Note: the PDK is modified. The flow below ran on ASAP7 with modified .lib files, in which the cells' delays, pin capacitances and power were randomly rescaled. The results are therefore not those of the original ASAP7. The other PDK files (.lef, .gds, wire RC) are unchanged.

==> config.mk <==
export PLATFORM = asap7
export DESIGN_NAME = gcn_mem_read_arbiter
export DESIGN_NICKNAME = d
export VERILOG_FILES = /design/src/rtl/gcn_mem_read_arbiter.sv
export SDC_FILE = /design/constraint.sdc
export NUM_CORES = 1
export LEC_CHECK = 0
export BUFFER_PORTS_ARGS = -buffer_cell BUFx3_ASAP7_75t_R
export CELL_PAD_IN_SITES_DETAIL_PLACEMENT = 0
export CELL_PAD_IN_SITES_GLOBAL_PLACEMENT = 1
export CORE_MARGIN = 1.2
export CORE_UTILIZATION = 33
export CORNER = TC
export CTS_BUF_LIST = BUFx8_ASAP7_75t_R
export CTS_CLUSTER_DIAMETER = 15
export DETAILED_ROUTE_END_ITERATION = 16
export GPL_TIMING_DRIVEN = 0
export PLACE_DENSITY = 0.8
export SYNTH_ARGS = -nofsm -noshare
export SYNTH_HDL_FRONTEND = slang
export SYNTH_SLANG_ARGS = --single-unit
export TC_NLDM_LIB_FILES = /design/modified/asap7sc7p5t_AO_RVT_TT_nldm_211120.lib /design/modified/asap7sc7p5t_INVBUF_RVT_TT_nldm_220122.lib /design/modified/asap7sc7p5t_OA_RVT_TT_nldm_211120.lib /design/modified/asap7sc7p5t_SIMPLE_RVT_TT_nldm_211120.lib /design/modified/asap7sc7p5t_SEQ_RVT_TT_nldm_220123.lib
==> constraint.sdc <==
# times in ps, capacitances in fF
create_clock -name clk -period 210 [get_ports clk]
set_input_delay 42 -clock clk [delete_from_list [all_inputs] [get_ports clk]]
set_output_delay 42 -clock clk [all_outputs]
set_load 2 [all_outputs]
==> src/rtl/gcn_mem_read_arbiter.sv <==
`default_nettype none
// ============================================================================
//  Module   : gcn_mem_read_arbiter
//  Purpose  : Round-robin arbiter sharing the feature/weight memory read port
//             between the transformation block (req0) and the combination
//             block (req1). Grants are burst-locked with a maximum burst
//             length, and returned data is tagged with a per-requester
//             read-valid strobe.
//  Revision : 1.0 - initial release
// ============================================================================
module gcn_mem_read_arbiter #(
    parameter int ADDRESS_WIDTH   = 13,
    parameter int MAX_BURST       = 96,
    parameter int READ_LATENCY    = 1,
    parameter int BURST_CNT_WIDTH = $clog2(MAX_BURST + 1)
) (
    input  logic                     clk,
    input  logic                     reset,
    input  logic                     req0_enable_read,
    input  logic [ADDRESS_WIDTH-1:0] req0_read_address,
    input  logic                     req1_enable_read,
    input  logic [ADDRESS_WIDTH-1:0] req1_read_address,
    output logic                     gnt0,
    output logic                     gnt1,
    output logic                     mem_enable_read,
    output logic [ADDRESS_WIDTH-1:0] mem_read_address,
    output logic                     rvalid0,
    output logic                     rvalid1
);

    localparam logic [1:0] c_st_idle   = 2'd0;
    localparam logic [1:0] c_st_grant0 = 2'd1;
    localparam logic [1:0] c_st_grant1 = 2'd2;

    localparam logic [BURST_CNT_WIDTH-1:0] c_max_burst = BURST_CNT_WIDTH'(MAX_BURST);
    localparam logic [BURST_CNT_WIDTH-1:0] c_cnt_one   = BURST_CNT_WIDTH'(1);

    logic [1:0]                 r_state;
    logic [1:0]                 w_next_state;
    logic                       r_last_served;
    logic                       w_next_last_served;
    logic [BURST_CNT_WIDTH-1:0] r_burst_cnt;
    logic [BURST_CNT_WIDTH-1:0] w_next_burst_cnt;
    logic [BURST_CNT_WIDTH-1:0] w_cnt_inc;
    logic                       w_issue0;
    logic                       w_issue1;

    // Read-valid tag pipeline: stage READ_LATENCY-1 lines up with memory data.
    logic [READ_LATENCY-1:0]    r_pipe_valid;
    logic [READ_LATENCY-1:0]    r_pipe_id;

    // A requester issues only in its own grant state while it holds its request.
    assign w_issue0 = (r_state == c_st_grant0) && req0_enable_read;
    assign w_issue1 = (r_state == c_st_grant1) && req1_enable_read;
    assign w_cnt_inc = r_burst_cnt + c_cnt_one;

    assign gnt0            = (r_state == c_st_grant0);
    assign gnt1            = (r_state == c_st_grant1);
    assign mem_enable_read = w_issue0 || w_issue1;

    // Address mux onto the shared port; zero when nothing is issued.
    always_comb begin
        mem_read_address = '0;
        if (w_issue0) begin
            mem_read_address = req0_read_address;
        end else if (w_issue1) begin
            mem_read_address = req1_read_address;
        end
    end

    // Arbitration state, last-served and burst-count registers.
    always_ff @(posedge clk) begin
        if (reset) begin
            r_state       <= c_st_idle;
            r_last_served <= 1'b1;
            r_burst_cnt   <= '0;
        end else begin
            r_state       <= w_next_state;
            r_last_served <= w_next_last_served;
            r_burst_cnt   <= w_next_burst_cnt;
        end
    end

    // Next-state logic: round-robin from IDLE, burst lock with forced switch at MAX_BURST.
    always_comb begin
        w_next_state       = r_state;
        w_next_last_served = r_last_served;
        w_next_burst_cnt   = r_burst_cnt;
        case (r_state)
            c_st_idle: begin
                w_next_burst_cnt = '0;
                // With both pending, the one not served last wins.
                if (req0_enable_read && (!req1_enable_read || r_last_served)) begin
                    w_next_state = c_st_grant0;
                end else if (req1_enable_read) begin
                    w_next_state = c_st_grant1;
                end
            end
            c_st_grant0: begin
                if (!req0_enable_read) begin
                    // Release takes priority over a coincident burst limit.
                    w_next_state       = req1_enable_read ? c_st_grant1 : c_st_idle;
                    w_next_last_served = 1'b0;
                    w_next_burst_cnt   = '0;
                end else if (w_cnt_inc == c_max_burst) begin
                    w_next_burst_cnt = '0;
                    if (req1_enable_read) begin
                        w_next_state       = c_st_grant1;
                        w_next_last_served = 1'b0;
                    end
                end else begin
                    w_next_burst_cnt = w_cnt_inc;
                end
            end
            c_st_grant1: begin
                if (!req1_enable_read) begin
                    w_next_state       = req0_enable_read ? c_st_grant0 : c_st_idle;
                    w_next_last_served = 1'b1;
                    w_next_burst_cnt   = '0;
                end else if (w_cnt_inc == c_max_burst) begin
                    w_next_burst_cnt = '0;
                    if (req0_enable_read) begin
                        w_next_state       = c_st_grant0;
                        w_next_last_served = 1'b1;
                    end
                end else begin
                    w_next_burst_cnt = w_cnt_inc;
                end
            end
            default: begin
                w_next_state     = c_st_idle;
                w_next_burst_cnt = '0;
            end
        endcase
    end

    // First pipeline stage captures the issue strobe and the issuing requester id.
    always_ff @(posedge clk) begin
        if (reset) begin
            r_pipe_valid[0] <= 1'b0;
            r_pipe_id[0]    <= 1'b0;
        end else begin
            r_pipe_valid[0] <= mem_enable_read;
            r_pipe_id[0]    <= w_issue1;
        end
    end

    generate
        for (genvar gi = 1; gi < READ_LATENCY; gi++) begin : g_pipe_stage
            // Remaining stages delay the tag in order, so ordering survives a switch.
            always_ff @(posedge clk) begin
                if (reset) begin
                    r_pipe_valid[gi] <= 1'b0;
                    r_pipe_id[gi]    <= 1'b0;
                end else begin
                    r_pipe_valid[gi] <= r_pipe_valid[gi-1];
                    r_pipe_id[gi]    <= r_pipe_id[gi-1];
                end
            end
        end
    endgenerate

    assign rvalid0 = r_pipe_valid[READ_LATENCY-1] && !r_pipe_id[READ_LATENCY-1];
    assign rvalid1 = r_pipe_valid[READ_LATENCY-1] &&  r_pipe_id[READ_LATENCY-1];

endmodule
`default_nettype wire

==> asap7_excerpts/config.mk <==
# Some lines of asap7/config.mk
# The design's config.mk overrides what is set with ?=.
export DONT_USE_CELLS          = *x1p*_ASAP7* *xp*_ASAP7*
export DONT_USE_CELLS          += SDF* ICG*
export PLACE_DENSITY ?= 0.60
export MIN_ROUTING_LAYER       ?= M2
export MIN_CLK_ROUTING_LAYER   ?= M4
export MAX_ROUTING_LAYER       ?= M7
==> asap7_excerpts/tech.lef <==
# Some lines of asap7/lef/asap7_tech_1x_201209.lef
LAYER M2
  TYPE ROUTING ;
  DIRECTION HORIZONTAL ;
  WIDTH 0.018 ;
  PITCH 0.045 0.036 ;
END M2
LAYER M3
  TYPE ROUTING ;
  DIRECTION VERTICAL ;
  PITCH 0.036 ;
  WIDTH 0.018 ;
END M3
LAYER M4
  TYPE ROUTING ;
  DIRECTION HORIZONTAL ;
  PITCH 0.048 ;
  WIDTH 0.024 ;
END M4
LAYER M5
  TYPE ROUTING ;
  DIRECTION VERTICAL ;
  PITCH 0.048 ;
  WIDTH 0.024 ;
END M5
LAYER M6
  TYPE ROUTING ;
  DIRECTION HORIZONTAL ;
  PITCH 0.064 ;
  WIDTH 0.032 ;
END M6
LAYER M7
  TYPE ROUTING ;
  DIRECTION VERTICAL ;
  PITCH 0.064 ;
  WIDTH 0.032 ;
  TYPE ROUTING ;
  DIRECTION VERTICAL ;
END M7
# Some lines of asap7/lef/asap7sc7p5t_28_R_1x_220121a.lef
SITE asap7sc7p5t
  CLASS CORE ;
  SIZE 0.054 BY 0.270 ;
END asap7sc7p5t
==> asap7_excerpts/setRC.tcl <==
# Some lines of asap7/setRC.tcl
# Resistance in kohm and capacitance in fF, per um of wire. Final timing uses extracted values instead.
set_layer_rc -layer M2 -resistance 4.62311E-02 -capacitance 1.84542E-01
set_layer_rc -layer M3 -resistance 3.63251E-02 -capacitance 1.53955E-01
set_layer_rc -layer M4 -resistance 2.03083E-02 -capacitance 1.89434E-01
set_layer_rc -layer M5 -resistance 1.93005E-02 -capacitance 1.71593E-01
set_layer_rc -layer M6 -resistance 1.18619E-02 -capacitance 1.76146E-01
set_layer_rc -layer M7 -resistance 1.25311E-02 -capacitance 1.47030E-01
set_wire_rc -signal -resistance 3.23151E-02 -capacitance 1.73323E-01
set_wire_rc -clock -resistance 5.13971E-02 -capacitance 1.44549E-01
==> asap7_excerpts/modified/cells.lib <==
/* modified .lib: these are not the original PDK's values */
/* Excerpt of the modified library that the flow read. Cells: for some kinds of gate, the type with
   the most total area after synthesis (run 1). It also covers part of the worst setup path after
   synthesis (run 1). Delay tables are given for some arcs of that path, cut to the rows and columns
   near its slews and loads. Of an arc's conditions, only those that set its delay on the path are
   kept. The other tables are samples, cut to their first index points. Units and nominal
   conditions, the same in each file, are given once. Everything else is left out. */
/* /design/modified/asap7sc7p5t_AO_RVT_TT_nldm_211120.lib (modified) */
library (asap7sc7p5t_AO_RVT_TT_nldm_211120) {
  delay_model : table_lookup;
  capacitive_load_unit (1,ff);
  leakage_power_unit : "1pW";
  time_unit : "1ps";
  voltage_unit : "1V";
  nom_voltage : 0.7;
  lu_table_template (delay_template_7x7_x1) {
    variable_1 : input_net_transition;
    variable_2 : total_output_net_capacitance;
  }
  power_lut_template (power_template_7x7_x1) {
    variable_1 : input_transition_time;
    variable_2 : total_output_net_capacitance;
  }
  cell (AO32x1_ASAP7_75t_R) {
    area : 0.11664;
    leakage_power () {
      value : 152.253;
    }
    pin (Y) {
      direction : output;
      function : "(A1 * A2 * A3) + (B1 * B2)";
      timing () {
        related_pin : "A3";
        timing_sense : positive_unate;
        timing_type : combinational;
        when : "(A1 * A2 * B1 * !B2)";
        cell_fall (delay_template_7x7_x1) {
          index_1 ("10, 20");
          index_2 ("0.72, 1.44, 2.88");
          values ( \
            "22.503, 24.9787, 29.1059", \
            "24.4225, 26.9043, 31.0457" \
          );
        }
      }
      internal_power () {
        related_pin : "B2";
        when : "(!A1 * !A2 * !A3 * B1)";
        rise_power (power_template_7x7_x1) {
          index_1 ("5, 10, 20");
          index_2 ("0.72, 1.44, 2.88");
          values ( \
            "0.161291, 0.167141, 0.173168", \
            "0.157328, 0.16311, 0.16929", \
            "0.151247, 0.155566, 0.160134" \
          );
        }
      }
    }
    pin (A1) {
      direction : input;
      capacitance : 0.462207;
      rise_capacitance : 0.45863;
      fall_capacitance : 0.462207;
    }
    pin (A2) {
      direction : input;
      capacitance : 0.383522;
      rise_capacitance : 0.383522;
      fall_capacitance : 0.380127;
    }
    pin (A3) {
      direction : input;
      capacitance : 0.428101;
      rise_capacitance : 0.428101;
      fall_capacitance : 0.424167;
    }
    pin (B1) {
      direction : input;
      capacitance : 0.407607;
      rise_capacitance : 0.407607;
      fall_capacitance : 0.407594;
    }
    pin (B2) {
      direction : input;
      capacitance : 0.369042;
      rise_capacitance : 0.369042;
      fall_capacitance : 0.363836;
    }
  }
}
/* /design/modified/asap7sc7p5t_INVBUF_RVT_TT_nldm_220122.lib (modified) */
library (asap7sc7p5t_INVBUF_RVT_TT_nldm_211120) {
  lu_table_template (delay_template_7x7_x1) {
    variable_1 : input_net_transition;
    variable_2 : total_output_net_capacitance;
  }
  power_lut_template (power_template_7x7_x1) {
    variable_1 : input_transition_time;
    variable_2 : total_output_net_capacitance;
  }
  cell (BUFx2_ASAP7_75t_R) {
    area : 0.0729;
    leakage_power () {
      value : 154.161;
    }
    pin (Y) {
      direction : output;
      function : "A";
      timing () {
        related_pin : "A";
        timing_sense : positive_unate;
        timing_type : combinational;
        cell_fall (delay_template_7x7_x1) {
          index_1 ("5, 10");
          index_2 ("1.44, 2.88, 5.76, 11.52, 23.04");
          values ( \
            "11.8202, 13.7713, 17.1395, 23.3336, 35.388", \
            "12.8988, 14.8638, 18.2324, 24.4268, 36.5032" \
          );
        }
      }
      internal_power () {
        related_pin : "A";
        rise_power (power_template_7x7_x1) {
          index_1 ("5, 10, 20");
          index_2 ("1.44, 2.88, 5.76");
          values ( \
            "0.194648, 0.203956, 0.212362", \
            "0.190566, 0.199101, 0.20862", \
            "0.182068, 0.187517, 0.193629" \
          );
        }
      }
    }
    pin (A) {
      direction : input;
      capacitance : 0.55565;
      rise_capacitance : 0.55565;
      fall_capacitance : 0.555599;
    }
  }
  cell (INVx1_ASAP7_75t_R) {
    area : 0.04374;
    leakage_power () {
      value : 92.0858;
    }
    pin (Y) {
      direction : output;
      function : "!A";
      timing () {
        related_pin : "A";
        timing_sense : negative_unate;
        timing_type : combinational;
        cell_fall (delay_template_7x7_x1) {
          index_1 ("40, 80");
          index_2 ("1.44, 2.88, 5.76, 11.52");
          values ( \
            "10.1589, 14.0124, 19.9779, 30.5833", \
            "13.5192, 18.9221, 26.8712, 38.7806" \
          );
        }
      }
    }
    pin (A) {
      direction : input;
      capacitance : 0.669522;
      rise_capacitance : 0.669522;
      fall_capacitance : 0.669219;
    }
  }
}
/* /design/modified/asap7sc7p5t_OA_RVT_TT_nldm_211120.lib (modified) */
library (asap7sc7p5t_OA_RVT_TT_nldm_211120) {
  lu_table_template (delay_template_7x7_x1) {
    variable_1 : input_net_transition;
    variable_2 : total_output_net_capacitance;
  }
  cell (OAI21x1_ASAP7_75t_R) {
    area : 0.11664;
    leakage_power () {
      value : 205.925;
    }
    pin (Y) {
      direction : output;
      function : "(!A1 * !A2) + (!B)";
      timing () {
        related_pin : "A1";
        timing_sense : negative_unate;
        timing_type : combinational;
        cell_rise (delay_template_7x7_x1) {
          index_1 ("5, 10, 20");
          index_2 ("0.72, 1.44");
          values ( \
            "5.47575, 6.98614", \
            "6.27976, 7.80531", \
            "7.94746, 9.55219" \
          );
        }
      }
    }
    pin (A1) {
      direction : input;
      capacitance : 1.26814;
      rise_capacitance : 1.26814;
      fall_capacitance : 1.25064;
    }
    pin (A2) {
      direction : input;
      capacitance : 1.08585;
      rise_capacitance : 1.08585;
      fall_capacitance : 1.08576;
    }
    pin (B) {
      direction : input;
      capacitance : 1.42579;
      rise_capacitance : 1.42335;
      fall_capacitance : 1.42579;
    }
  }
}
/* /design/modified/asap7sc7p5t_SIMPLE_RVT_TT_nldm_211120.lib (modified) */
library (asap7sc7p5t_SIMPLE_RVT_TT_nldm_211120) {
  lu_table_template (delay_template_7x7_x1) {
    variable_1 : input_net_transition;
    variable_2 : total_output_net_capacitance;
  }
  cell (AND2x2_ASAP7_75t_R) {
    area : 0.08748;
    pin (Y) {
      direction : output;
      function : "(A * B)";
      timing () {
        related_pin : "B";
        timing_sense : positive_unate;
        timing_type : combinational;
        cell_fall (delay_template_7x7_x1) {
          index_1 ("10, 20");
          index_2 ("1.44, 2.88");
          values ( \
            "13.0397, 15", \
            "15.3547, 17.3023" \
          );
        }
      }
    }
    pin (A) {
      direction : input;
      capacitance : 0.541325;
      rise_capacitance : 0.541325;
      fall_capacitance : 0.526515;
    }
    pin (B) {
      direction : input;
      capacitance : 0.589481;
      rise_capacitance : 0.589148;
      fall_capacitance : 0.589481;
    }
  }
  cell (AND3x1_ASAP7_75t_R) {
    area : 0.08748;
    leakage_power () {
      value : 159.201;
    }
    pin (Y) {
      direction : output;
      function : "(A * B * C)";
    }
    pin (A) {
      direction : input;
      capacitance : 0.660526;
      rise_capacitance : 0.659794;
      fall_capacitance : 0.660526;
    }
    pin (B) {
      direction : input;
      capacitance : 0.619377;
      rise_capacitance : 0.619377;
      fall_capacitance : 0.606033;
    }
    pin (C) {
      direction : input;
      capacitance : 0.618565;
      rise_capacitance : 0.618565;
      fall_capacitance : 0.60399;
    }
  }
  cell (NAND2x1_ASAP7_75t_R) {
    area : 0.08748;
    leakage_power () {
      value : 151.451;
    }
    pin (Y) {
      direction : output;
      function : "(!A) + (!B)";
      timing () {
        related_pin : "A";
        timing_sense : negative_unate;
        timing_type : combinational;
        cell_rise (delay_template_7x7_x1) {
          index_1 ("5, 10");
          index_2 ("0.72, 1.44");
          values ( \
            "7.67905, 9.87256", \
            "8.94845, 11.214" \
          );
        }
      }
    }
    pin (A) {
      direction : input;
      capacitance : 1.0595;
      rise_capacitance : 1.0595;
      fall_capacitance : 1.02075;
    }
    pin (B) {
      direction : input;
      capacitance : 1.05965;
      rise_capacitance : 1.05806;
      fall_capacitance : 1.05965;
    }
  }
  cell (NOR2x1_ASAP7_75t_R) {
    area : 0.08748;
    leakage_power () {
      value : 130.48;
    }
    pin (Y) {
      direction : output;
      function : "(!A * !B)";
      timing () {
        related_pin : "A";
        timing_sense : negative_unate;
        timing_type : combinational;
        cell_rise (delay_template_7x7_x1) {
          index_1 ("5, 10");
          index_2 ("0.72, 1.44, 2.88");
          values ( \
            "5.60268, 7.29635, 10.6329", \
            "6.51035, 8.2174, 11.5713" \
          );
        }
      }
    }
    pin (A) {
      direction : input;
      capacitance : 1.04141;
      rise_capacitance : 1.00229;
      fall_capacitance : 1.04141;
    }
    pin (B) {
      direction : input;
      capacitance : 1.05787;
      rise_capacitance : 1.05787;
      fall_capacitance : 1.0553;
    }
  }
  cell (OR3x1_ASAP7_75t_R) {
    area : 0.08748;
    leakage_power () {
      value : 97.7986;
    }
    pin (Y) {
      direction : output;
      function : "(A) + (B) + (C)";
      timing () {
        related_pin : "A";
        timing_sense : positive_unate;
        timing_type : combinational;
        cell_rise (delay_template_7x7_x1) {
          index_1 ("5, 10, 20");
          index_2 ("0.72, 1.44");
          values ( \
            "9.18024, 11.2918", \
            "10.3365, 12.4441", \
            "12.3202, 14.4329" \
          );
        }
      }
    }
    pin (A) {
      direction : input;
      capacitance : 0.751216;
      rise_capacitance : 0.751216;
      fall_capacitance : 0.748553;
    }
    pin (B) {
      direction : input;
      capacitance : 0.702389;
      rise_capacitance : 0.688014;
      fall_capacitance : 0.702389;
    }
    pin (C) {
      direction : input;
      capacitance : 0.702752;
      rise_capacitance : 0.687036;
      fall_capacitance : 0.702752;
    }
  }
  cell (XNOR2x2_ASAP7_75t_R) {
    area : 0.16038;
    leakage_power () {
      value : 432.863;
    }
    pin (Y) {
      direction : output;
      function : "(A * B) + (!A * !B)";
      timing () {
        related_pin : "A";
        timing_sense : positive_unate;
        timing_type : combinational;
        when : "B";
        cell_rise (delay_template_7x7_x1) {
          index_1 ("5, 10");
          index_2 ("1.44, 2.88, 5.76");
          values ( \
            "13.183, 15.4078, 19.2286", \
            "13.8781, 16.1026, 19.9241" \
          );
        }
      }
    }
    pin (A) {
      direction : input;
      capacitance : 1.01156;
      rise_capacitance : 1.00713;
      fall_capacitance : 1.01156;
    }
    pin (B) {
      direction : input;
      capacitance : 0.977962;
      rise_capacitance : 0.977962;
      fall_capacitance : 0.869201;
    }
  }
}
/* /design/modified/asap7sc7p5t_SEQ_RVT_TT_nldm_220123.lib (modified) */
library (asap7sc7p5t_SEQ_RVT_TT_nldm_220123) {
  lu_table_template (delay_template_7x7) {
    variable_1 : input_net_transition;
    variable_2 : total_output_net_capacitance;
  }
  power_lut_template (passive_power_template_7x1) {
    variable_1 : input_transition_time;
  }
  cell (DFFHQNx1_ASAP7_75t_R) {
    area : 0.2916;
    leakage_power () {
      value : 250.413;
    }
    pin (QN) {
      direction : output;
      function : "IQN";
      timing () {
        related_pin : "CLK";
        timing_sense : non_unate;
        timing_type : rising_edge;
        cell_rise (delay_template_7x7) {
          index_1 ("5, 10, 20");
          index_2 ("2.88, 5.76");
          values ( \
            "60.2918, 73.7325", \
            "62.0421, 75.4809", \
            "65.3335, 78.7734" \
          );
        }
      }
    }
    pin (CLK) {
      direction : input;
      capacitance : 0.564936;
      rise_capacitance : 0.564616;
      fall_capacitance : 0.564936;
      internal_power () {
        when : "(!D * !QN)";
        fall_power (passive_power_template_7x1) {
          index_1 ("5, 10");
          values ( \
            "0.688604, 0.684486" \
          );
        }
      }
    }
    pin (D) {
      direction : input;
      capacitance : 0.664998;
      rise_capacitance : 0.664998;
      fall_capacitance : 0.66129;
    }
    ff (IQN,IQNN) {
      clocked_on : "CLK";
      next_state : "!D";
    }
  }
}
The following results are with the modified .lib, not the original.
---- Use of the excerpt's cells after synthesis (run 1) ----
cells by type
  cell              number  area of all instances (um2)
  DFFHQNx1          12      3.499
  AO32x1            13      1.516
  BUFx2             17      1.239
  AND3x1            9       0.787
  AND2x2            6       0.525
  INVx1             8       0.350
  OAI21x1           3       0.350
  OR3x1             4       0.350
  NAND2x1           2       0.175
  NOR2x1            2       0.175
  XNOR2x2           1       0.160
  other types (10)  13      1.502
  all cells         90      10.629

---- Cell delays on the worst setup path before layout (run 1) ----
No wires, ideal clock.
launch
  path type ............................... flip-flop to output port
  clock arrival at the launching flip-flop .. 0.0 ps
arcs
  cell      timing arc  edge in and out  slew at the input (ps)  load (fF)  arc delay (ps)
  DFFHQNx1  CLK->QN     rise->rise       0.0                     3.55       61.6
  INVx1     A->Y        rise->fall       43.0                    3.37       15.4
  AND2x2    B->Y        fall->fall       17.9                    2.68       16.5
  BUFx2     A->Y        fall->fall       9.0                     6.42       18.7
  AO32x1    A3->Y       fall->fall       16.5                    0.56       23.2
  BUFx2     A->Y        fall->fall       7.9                     2.00       13.2
end of the path
  arrival time ............................ 148.7 ps
  required time ........................... 168.0 ps
  slack ................................... 19.3 ps

The following results are with the modified .lib, not the original.
==> results of run 1 <==
state kept, by name, summed over array words and instances, names as in the netlist:
signal	cells
r_pipe_valid	1
r_pipe_id	1
r_last_served	1
r_state	2
r_burst_cnt	7
layout make-up:
type,count,area share
inverters,8,0.02103
repair buffers,55,0.2962
clock buffers,3,0.03155
plain buffers,4,0.02629
well taps,40,0.07011
multi-input cells,53,0.3444
flip-flops and latches,12,0.2103
through the flow:
step	hold WS, ps	utilization
global placement	48.10	0.5216
detailed placement	48.23	0.5216
finish	19.69	0.5486
floorplan	36.69	-
CTS	19.54	0.5572
global route	19.70	0.5486
report_power, final:
part           total, uW  leakage, uW  internal, uW  switching [uW]
clock network       78.1     0.000809          54.4            23.7
logic               83.7       0.0179          54.9            28.8
registers           91.5      0.00288          88.5            2.94
total                253       0.0215           198            55.5
routing by layer:
layer | track usage | routed length (um) | up-vias | part of all wire
M7 | 0 | 0 | - | 0
M6 | 0 | 0 | 0 | 0
M4 | 0.05084 | 49 | 22 | 0.18
M2 | 0.08955 | 89 | 497 | 0.33
M1 | - | - | 406 | -
M3 | 0.09430 | 115 | 67 | 0.42
M5 | 0.02921 | 18 | 0 | 0.066
layout by cell type, fill, tap and decap left out:
cell      Yosys  layout
OR3x1         4       4
AO21x1        1       1
BUFx6f        0       4
INVx1         8       8
AND2x2        6       5
AND4x1        1       1
OA21x2        3       3
XNOR2x2       1       1
NOR2x1        2       2
NAND2x1       2       2
OR5x1         1       1
AND3x1        9       7
BUFx3         0      53
AND3x2        0       1
DFFHQNx1     12      12
OA211x2       1       1
OAI21x1       3       3
AND2x4        0       1
BUFx2        17       2
XOR2x2        1       1
AOI211x1      1       1
OAI22x1       1       1
AO32x1       13      13
AND3x4        0       1
OR2x2         2       2
AOI21x1       1       1
BUFx8         0       3
kinds of logic (layout without fill, tap and decap cells):
family / count (synthesis) / after routing / synth area share
buf+inv: 25 / 70 / 0.1495
compound gates: 24 / 24 / 0.2647
flops: 12 / 12 / 0.3292
simple gates: 27 / 27 / 0.2263
xor+xnor: 2 / 2 / 0.03018
critical path, stage by stage (launching register included):
cell,delay (ps)
DFFHQNx1,53
BUFx3,16
AND3x4,18
BUFx6f,11
AO32x1,21
BUFx3,12
worst max-delay path by stage:
| stage | from | to | slack (ps) | depth (start not counted) |
|---|---|---|---|---|
| after global routing | r_state[1] | mem_read_address[3] | 2 | 5 |
| after CTS | r_state[1] | mem_read_address[2] | 0.6 | 6 |
| after floorplan | r_state[1] | mem_read_address[10] | 19 | 5 |
| final | r_state[1] | mem_read_address[9] | 9 | 5 |
| after detailed placement | r_state[1] | mem_read_address[10] | 3 | 6 |
| after global placement | r_state[1] | mem_read_address[9] | 2 | 6 |
timing repair:
| action | in CTS | in global routing |
|---|---|---|
| setup endpoints to repair | 13 | 6 |
| hold endpoints to repair | 0 | 0 |
| resized for setup | 12 | 2 |
| setup buffers | 7 | 3 |
| pin swaps | 8 | 5 |
| gates cloned | 1 | 0 |
==> results.txt, run 1 <==
Status: completed
Cell taking the most area after synthesis: DFFHQNx1
Min-Delay Startpoint: reset
YS warnings: 1
Hold Crit Class: in -> reg
DRC: 0
Cell variety after synth: 21
Die Area: 65.21 um^2
Global placer's final weighted congestion: 0.4896
Cells after Synth: 90
Critical Path End Type: output port
Ys async rst share: 0
Final Setup Violations: 0
Syn Nets: 120
Tot Pwr: 253.3 uW
Fmax: 4.967 GHz
Setup TNS Final: 0 ps
R2R cell count: 5
Post-DP Area: 15.82 um^2
Maxcap violations: 0
Worst Hold Depth: 2
Skew final: 0.7576 ps
Final worst-path cycle share: 0.9587
R2r setup slk: 11 ps
Dpl hpwl: 219 um
Final nets: 167
Post-Route WL: 273 um
Seq/Total Area, Yosys: 0.3292
Worst Setup Start Kind: register
CTS buffer count: 3
Total congestion overflow: 0
CTS tree: done
Leak: 0.02155 uW
RSZ-0062 raised after global routing: false
Share of cells above drive strength 1: 0.5778
RR Endpoint: r_state[1]
Worst-path clk slew: 7 ps
Clk buf depth: 2
PnR worst setup slack: 8.666 ps
CTS H-tree lvls: 1
Reg2reg start: r_burst_cnt[0]
Cell Area, Synth: 10.63 um^2
Worst-margin pin slew: 53.82 ps
Area delta synth->final: 56.51%
Number of global-route vias before repair: 1093
Relative slew slack: 0.8318
Cell Rows: 20
Synth Flop Type: DFFHQNx1
Count leader, synth: BUFx2
Input/output buffers: 46
Critical Path AT: 159 ps
Critical Path RT: 168 ps
WHS Endpoint: r_state[0]
Die height: 8.075 um
Final Critical Period: 201.3 ps
Area of the multi-input gates: 5.730 um^2
Kind of critical path: reg -> out
ANT cells: 0
Peak VDD IR: 9568 uV
CTS root buf: BUFx8
All-Layer GR Usage: 0.05287
Hold_buf cts: 0
CTS sink cnt: 12
Pre-CTS setup slack: 2.632 ps
First-pass GRT wire length: 459 um
Core footprint: 30.33 um^2
Max FO, Critical Path: 6
DRT Pass-1 Iters: 2
Final Max Slew Viols: 0
Final Cell Area: 16.64 um^2
Yosys reg bits: 12
Filler cell count: 166
Die X: 8.075 um
Most frequent cells after synthesis: BUFx2, AO32x1, DFFHQNx1, AND3x1, INVx1
Pwr/cell area: 15230 nW/um^2
Largest net degree at the start of global routing: 11
Clock Latency Late Sink: 27 ps
Top cell type's share of synthesized area: 0.3292
Via-to-Cell Ratio: 5.669
Placed cell count: 176
Top Ports: 48
Post-route insts no fill: 175
Starting Density: 0.3505
DR WL/cell: 1.560 um
Storage cell area: 3.499 um^2
Final Hold Viols: 0
Total vias in the final route: 992
First DRT Iteration DRCs: 12
Top cells by area, synth: DFFHQNx1, AO32x1, BUFx2
Post-DRT Antenna Nets: 0
Avg Cell Area, Syn: 0.1181 um^2
No activity file was read; power rests on OpenSTA's default activity.
==> run 2, diff against run 1 <==
--- a/config.mk
+++ b/config.mk
@@ -6,6 +6,7 @@
 export NUM_CORES = 1
 export LEC_CHECK = 0
 export BUFFER_PORTS_ARGS = -buffer_cell BUFx3_ASAP7_75t_R
+export CAP_MARGIN = 0
 export CELL_PAD_IN_SITES_DETAIL_PLACEMENT = 0
 export CELL_PAD_IN_SITES_GLOBAL_PLACEMENT = 1
 export CORE_MARGIN = 1.2
@@ -16,6 +17,7 @@
 export DETAILED_ROUTE_END_ITERATION = 16
 export GPL_TIMING_DRIVEN = 0
 export PLACE_DENSITY = 0.8
+export REMOVE_ABC_BUFFERS = 1
 export SYNTH_ARGS = -nofsm -noshare
 export SYNTH_HDL_FRONTEND = slang
 export SYNTH_SLANG_ARGS = --single-unit
==> constraint.sdc (replaced) <==
# times in ps, capacitances in fF
create_clock -name clk -period 218 [get_ports clk]
set_input_delay 43.6 -clock clk [delete_from_list [all_inputs] [get_ports clk]]
set_output_delay 43.6 -clock clk [all_outputs]
set_load 2 [all_outputs]
The following results are with the modified .lib, not the original.
==> results.txt, run 2 (same netlist as run 1, synthesis figures left out) <==
Status: completed
Share of cells above drive strength 1: 0.5360
DRT Pass-1 Iters: 2
Die Area: 65.21 um^2
Final nets: 156
Input/output buffers: 47
Worst Path Buf+Inv: 2
Min-Delay Startpoint: reset
Dpl hpwl: 219.7 um
Largest register FFs: 7
CTS root buf: BUFx8
Die X: 8.075 um
Post-DP Area: 14.67 um^2
ANT cells: 0
CTS tree: done
Most common cell after layout, fill and taps aside: BUFx3
M3 wire len: 96 um
Worst-path clk slew: 8 ps
Post-Route WL: 258 um
Pre-CTS setup slack: 18.70 ps
Crit-path leading delay family: flip-flops
Peak VDD IR: 8897 uV
Largest registers: r_burst_cnt: 7 flops, r_state: 2 flops
Core footprint: 30.33 um^2
Critical Path RT: 174 ps
Clk buf depth: 2
First DRT Iteration DRCs: 21
Final Max Slew Viols: 0
Max FO, Critical Path: 15
Worst Setup Start Kind: register
Setup TNS Final: 0 ps
Reg2reg start: r_burst_cnt[0]
CTS sink cnt: 12
Worst hold slack: 20.94 ps
Post-DRT Antenna Nets: 0
Slowest cell on crit path: DFFHQNx1
All-Layer GR Usage: 0.05091
Pwr/cell area: 15320 nW/um^2
Kind of critical path: reg -> out
CTS H-tree lvls: 1
Number of global-route vias before repair: 957
Hold Crit Class: in -> reg
Slowest stage delay, CP: 56 ps
Clock Latency Late Sink: 27 ps
Final worst-path cycle share: 0.9525
Final Setup Violations: 0
DR WL/cell: 1.564 um
Starting Density: 0.3505
Critical path origin: r_state[0]
Final Critical Period: 207.7 ps
Cell Rows: 20
DRC: 0
RSZ-0062 raised after global routing: false
First-pass GRT wire length: 429 um
Hold_buf cts: 0
Relative slew slack: 0.8269
Area delta synth->final: 44.44%
Critical path cell sequence: INVx1 -> AND3x2 -> AO32x1 -> BUFx3
CTS buffer count: 3
Total vias in the final route: 944
Critical Path AT: 164 ps
Critical Path End Type: output port
Die height: 8.075 um
Skew final: 0.9731 ps
Biggest register: r_burst_cnt
WL M4: 59 um
Final Cell Area: 15.35 um^2
Largest net degree at the start of global routing: 19
Fmax: 4.816 GHz
Top Ports: 48
Global placer's final weighted congestion: 0.5532
WL M2: 93 um
Worst-margin pin slew: 55.38 ps
Maxcap violations: 0
Via-to-Cell Ratio: 5.721
Filler cell count: 158
PnR worst setup slack: 10.35 ps
Commonest non-fill, non-tap cells in the layout: BUFx3, AO32x1, DFFHQNx1
Total congestion overflow: 0
Final Hold Viols: 0
Leak: 0.01878 uW
[run 2: cell count changes in the layout (fill, tap and decap cells not counted), sizes merged]
cell,change
INV,+1
BUF,-11
[run 2: through the flow]
step,instances,utilization,power (uW)
floorplan,73,-,125.5
global placement,160,0.4837,154.5
detailed placement,160,0.4837,155.2
CTS,165,0.5063,237.2
global route,165,0.5063,242.7
finish,165,0.5063,235.2
[run 2: worst reg2reg max path: stages, from the launching register on]
cell and delay (ps):
DFFHQNx1 69, OR5x1 44, OR3x1 29, OAI22x1 16
AND4x1 21, OA21x2 11
[run 2: per-layer routing]
metal,track usage,up-vias,share of wire
M2,0.09322,472,0.36
M1,-,385,-
M3,0.07685,72,0.37
M7,0,-,0
M4,0.06634,15,0.23
M5,0.02095,0,0.031
M6,0,0,0
[run 2: what timing repair did]
item / CTS / global route
setup endpoints to repair: 13 / 0
setup buffers: 1 / 0
resized for setup: 1 / 0
[run 2: worst paths after layout]
path	to	slack [ps]	cells after the start
min reg2reg	r_last_served	52	1
max reg2reg	r_state[1]	18	5
min	r_state[0]	21	2
max	mem_read_address[6]	10	4
[run 2: final cells by class]
class	count	area (um^2)	area share
Clock inverter	1	0.05832	0.003799
Clock buffer	3	0.5249	0.03419
Multi-Input combinational cell	53	5.555	0.3618
Timing Repair Buffer	48	4.199	0.2735
Tap cell	40	1.166	0.07597
Inverter	8	0.3499	0.02279
Sequential cell	12	3.499	0.2279
[run 2: power breakdown]
part / leakage, uW / total (uW) / switching (uW) / internal [uW]
registers: 0.00288 / 88.3 / 3.11 / 85.2
clock network: 0.000901 / 80.8 / 26.1 / 54.7
logic: 0.0150 / 66.2 / 24.3 / 41.8
==> run 3, diff against run 2 <==
==> constraint.sdc (replaced) <==
# times in ps, capacitances in fF
create_clock -name clk -period 218 [get_ports clk]
set_input_delay 21.8 -clock clk [delete_from_list [all_inputs] [get_ports clk]]
set_output_delay 21.8 -clock clk [all_outputs]
set_load 2 [all_outputs]
The following results are with the modified .lib, not the original.
==> results.txt, run 3 (same netlist as run 1, synthesis figures left out) <==
Final Setup Violations: 0
DR WL/cell: 1.552 um
Post-Route WL: 256 um
Critical path origin: r_burst_cnt[0]
Slowest cell on crit path: DFFHQNx1
CTS sink cnt: 12
Setup TNS Final: 0 ps
Worst Hold Depth: 3
Critical Path RT: 235 ps
Dpl hpwl: 219.7 um
Total vias in the final route: 941
Final Max Slew Viols: 0
Input/output buffers: 47
Final worst-path cycle share: 0.9169
Min-Delay Startpoint: reset
Clk pwr share: 0.344
DRT Pass-1 Iters: 2
Share of cells above drive strength 1: 0.5280
Commonest non-fill, non-tap cells in the layout: BUFx3, AO32x1, DFFHQNx1
R2r setup slk: 18 ps
R2R cell count: 5
Cell Rows: 20
P_int: 181.0 uW
Area of the multi-input gates: 5.540 um^2
Skew final: 0.9717 ps
Post-DRT Antenna Nets: 0
CTS H-tree lvls: 1
First-pass GRT wire length: 424 um
Filler cell count: 156
Critical path depth in cells: 5
Kind of critical path: reg -> reg
Status: completed
Worst Path Buf+Inv: 0
Reg2reg start: r_burst_cnt[0]
M3 wire len: 96 um
WL M4: 60 um
Die X: 8.075 um
CTS root buf: BUFx8
Final Critical Period: 199.9 ps
Worst Setup Start Kind: register
Number of global-route vias before repair: 948
Pwr/cell area: 15300 nW/um^2
Die height: 8.075 um
Post-CTS setup buffers: 0
Via-to-Cell Ratio: 5.703
Final Hold Viols: 0
Area delta synth->final: 44.17%
Critical path cell sequence: OR5x1 -> OR3x1 -> OAI22x1 -> AND4x1 -> OA21x2
Biggest register: r_burst_cnt
Peak VDD IR: 8918 uV
Starting Density: 0.3505
Max FO, Critical Path: 5
All-Layer GR Usage: 0.05047
Critical Path AT: 217 ps
Total congestion overflow: 0
Critical Path End Type: register
Clock Latency Late Sink: 27 ps
Final design utilization: 0.5053
Core footprint: 30.33 um^2
Psw: 53.44 uW
Comb power frac: 0.278
ANT cells: 0
Top Ports: 48
Worst-margin pin slew: 56.68 ps
DRC: 0
First DRT Iteration DRCs: 22
Storage cell area: 3.499 um^2
Largest register FFs: 7
Die Area: 65.21 um^2
Maxcap violations: 0
CTS buffer count: 3
Clk buf depth: 2
Slowest stage delay, CP: 69 ps
Switching fraction of total power: 0.2280
Relative slew slack: 0.8229
Fmax: 5.003 GHz
Share of power burned in registers: 0.378
CTS tree: done
Largest net degree at the start of global routing: 19
WHS Endpoint: r_state[0]
Worst-path clk slew: 8 ps
RSZ-0062 raised after global routing: false
WL M2: 91 um
Leak: 0.01862 uW
Global placer's final weighted congestion: 0.5532
Final nets: 156
Crit-path leading delay family: simple AND/OR/NAND/NOR gates
Largest registers: r_burst_cnt: 7 flops, r_state: 2 flops
Most common cell after layout, fill and taps aside: BUFx3
RR Endpoint: r_state[1]
Hold Crit Class: in -> reg
-- run 3: per-layer routing --
| metal | global-route usage | share of wire | vias to the layer above |
|---|---|---|---|
| M1 | - | - | 385 |
| M2 | 0.09211 | 0.36 | 467 |
| M3 | 0.07591 | 0.38 | 74 |
| M4 | 0.06634 | 0.23 | 15 |
| M5 | 0.02095 | 0.031 | 0 |
| M6 | 0 | 0 | 0 |
| M7 | 0 | 0 | - |
-- run 3: metrics by stage --
stage	instance area, um^2	cells	total power [uW]	setup WS [ps]	hold slack (ps)
2_1_floorplan	9.390	73	125.5	29.51	16.49
3_3_place_gp	14.67	160	154.5	20.44	28.73
3_5_place_dp	14.67	160	155.2	18.70	28.60
4_1_cts	15.32	165	236.5	17.50	8.448
5_1_grt	15.32	165	241.9	10.95	8.588
6_report	15.32	165	234.4	18.12	8.606
-- run 3: timing repair --
| action | 4_1_cts | 5_1_grt |
|---|---|---|
| hold buffers | 1 | 0 |
| resized for setup | 0 | 0 |
| hold endpoints to repair | 1 | 0 |
-- run 3: how the worst max path moves through the flow --
stage,end,slack [ps]
finish,r_state[1],18
floorplan,r_state[1],30
detailed placement,r_state[1],19
global route,r_state[1],11
CTS,r_state[1],17
global placement,r_state[0],20
-- run 3: tightest hold or removal path, stage by stage --
cell and delay (ps):
BUFx2 8, BUFx3 10, AOI211x1 6
-- run 3: cell type report --
class / count / area share
clock buffer: 3 / 0.03425
clock inverter: 1 / 0.003806
inverter: 8 / 0.02284
multi-input combinational: 53 / 0.3616
sequential: 12 / 0.2284
tap: 40 / 0.07612
timing repair buffer: 48 / 0.2731
-- run 3: power groups by stage --
| stage | Sequential, uW | Combinational [uW] | Clock [uW] |
|---|---|---|---|
| 4_1_cts | 88.7 | 65.6 | 82.2 |
| 3_5_place_dp | 90.0 | 65.2 | 0 |
| 3_3_place_gp | 90.0 | 64.5 | 0 |
| 6_report | 88.6 | 65.1 | 80.7 |
| 2_1_floorplan | 89.7 | 35.8 | 0 |
| 5_1_grt | 88.8 | 67.8 | 85.3 |
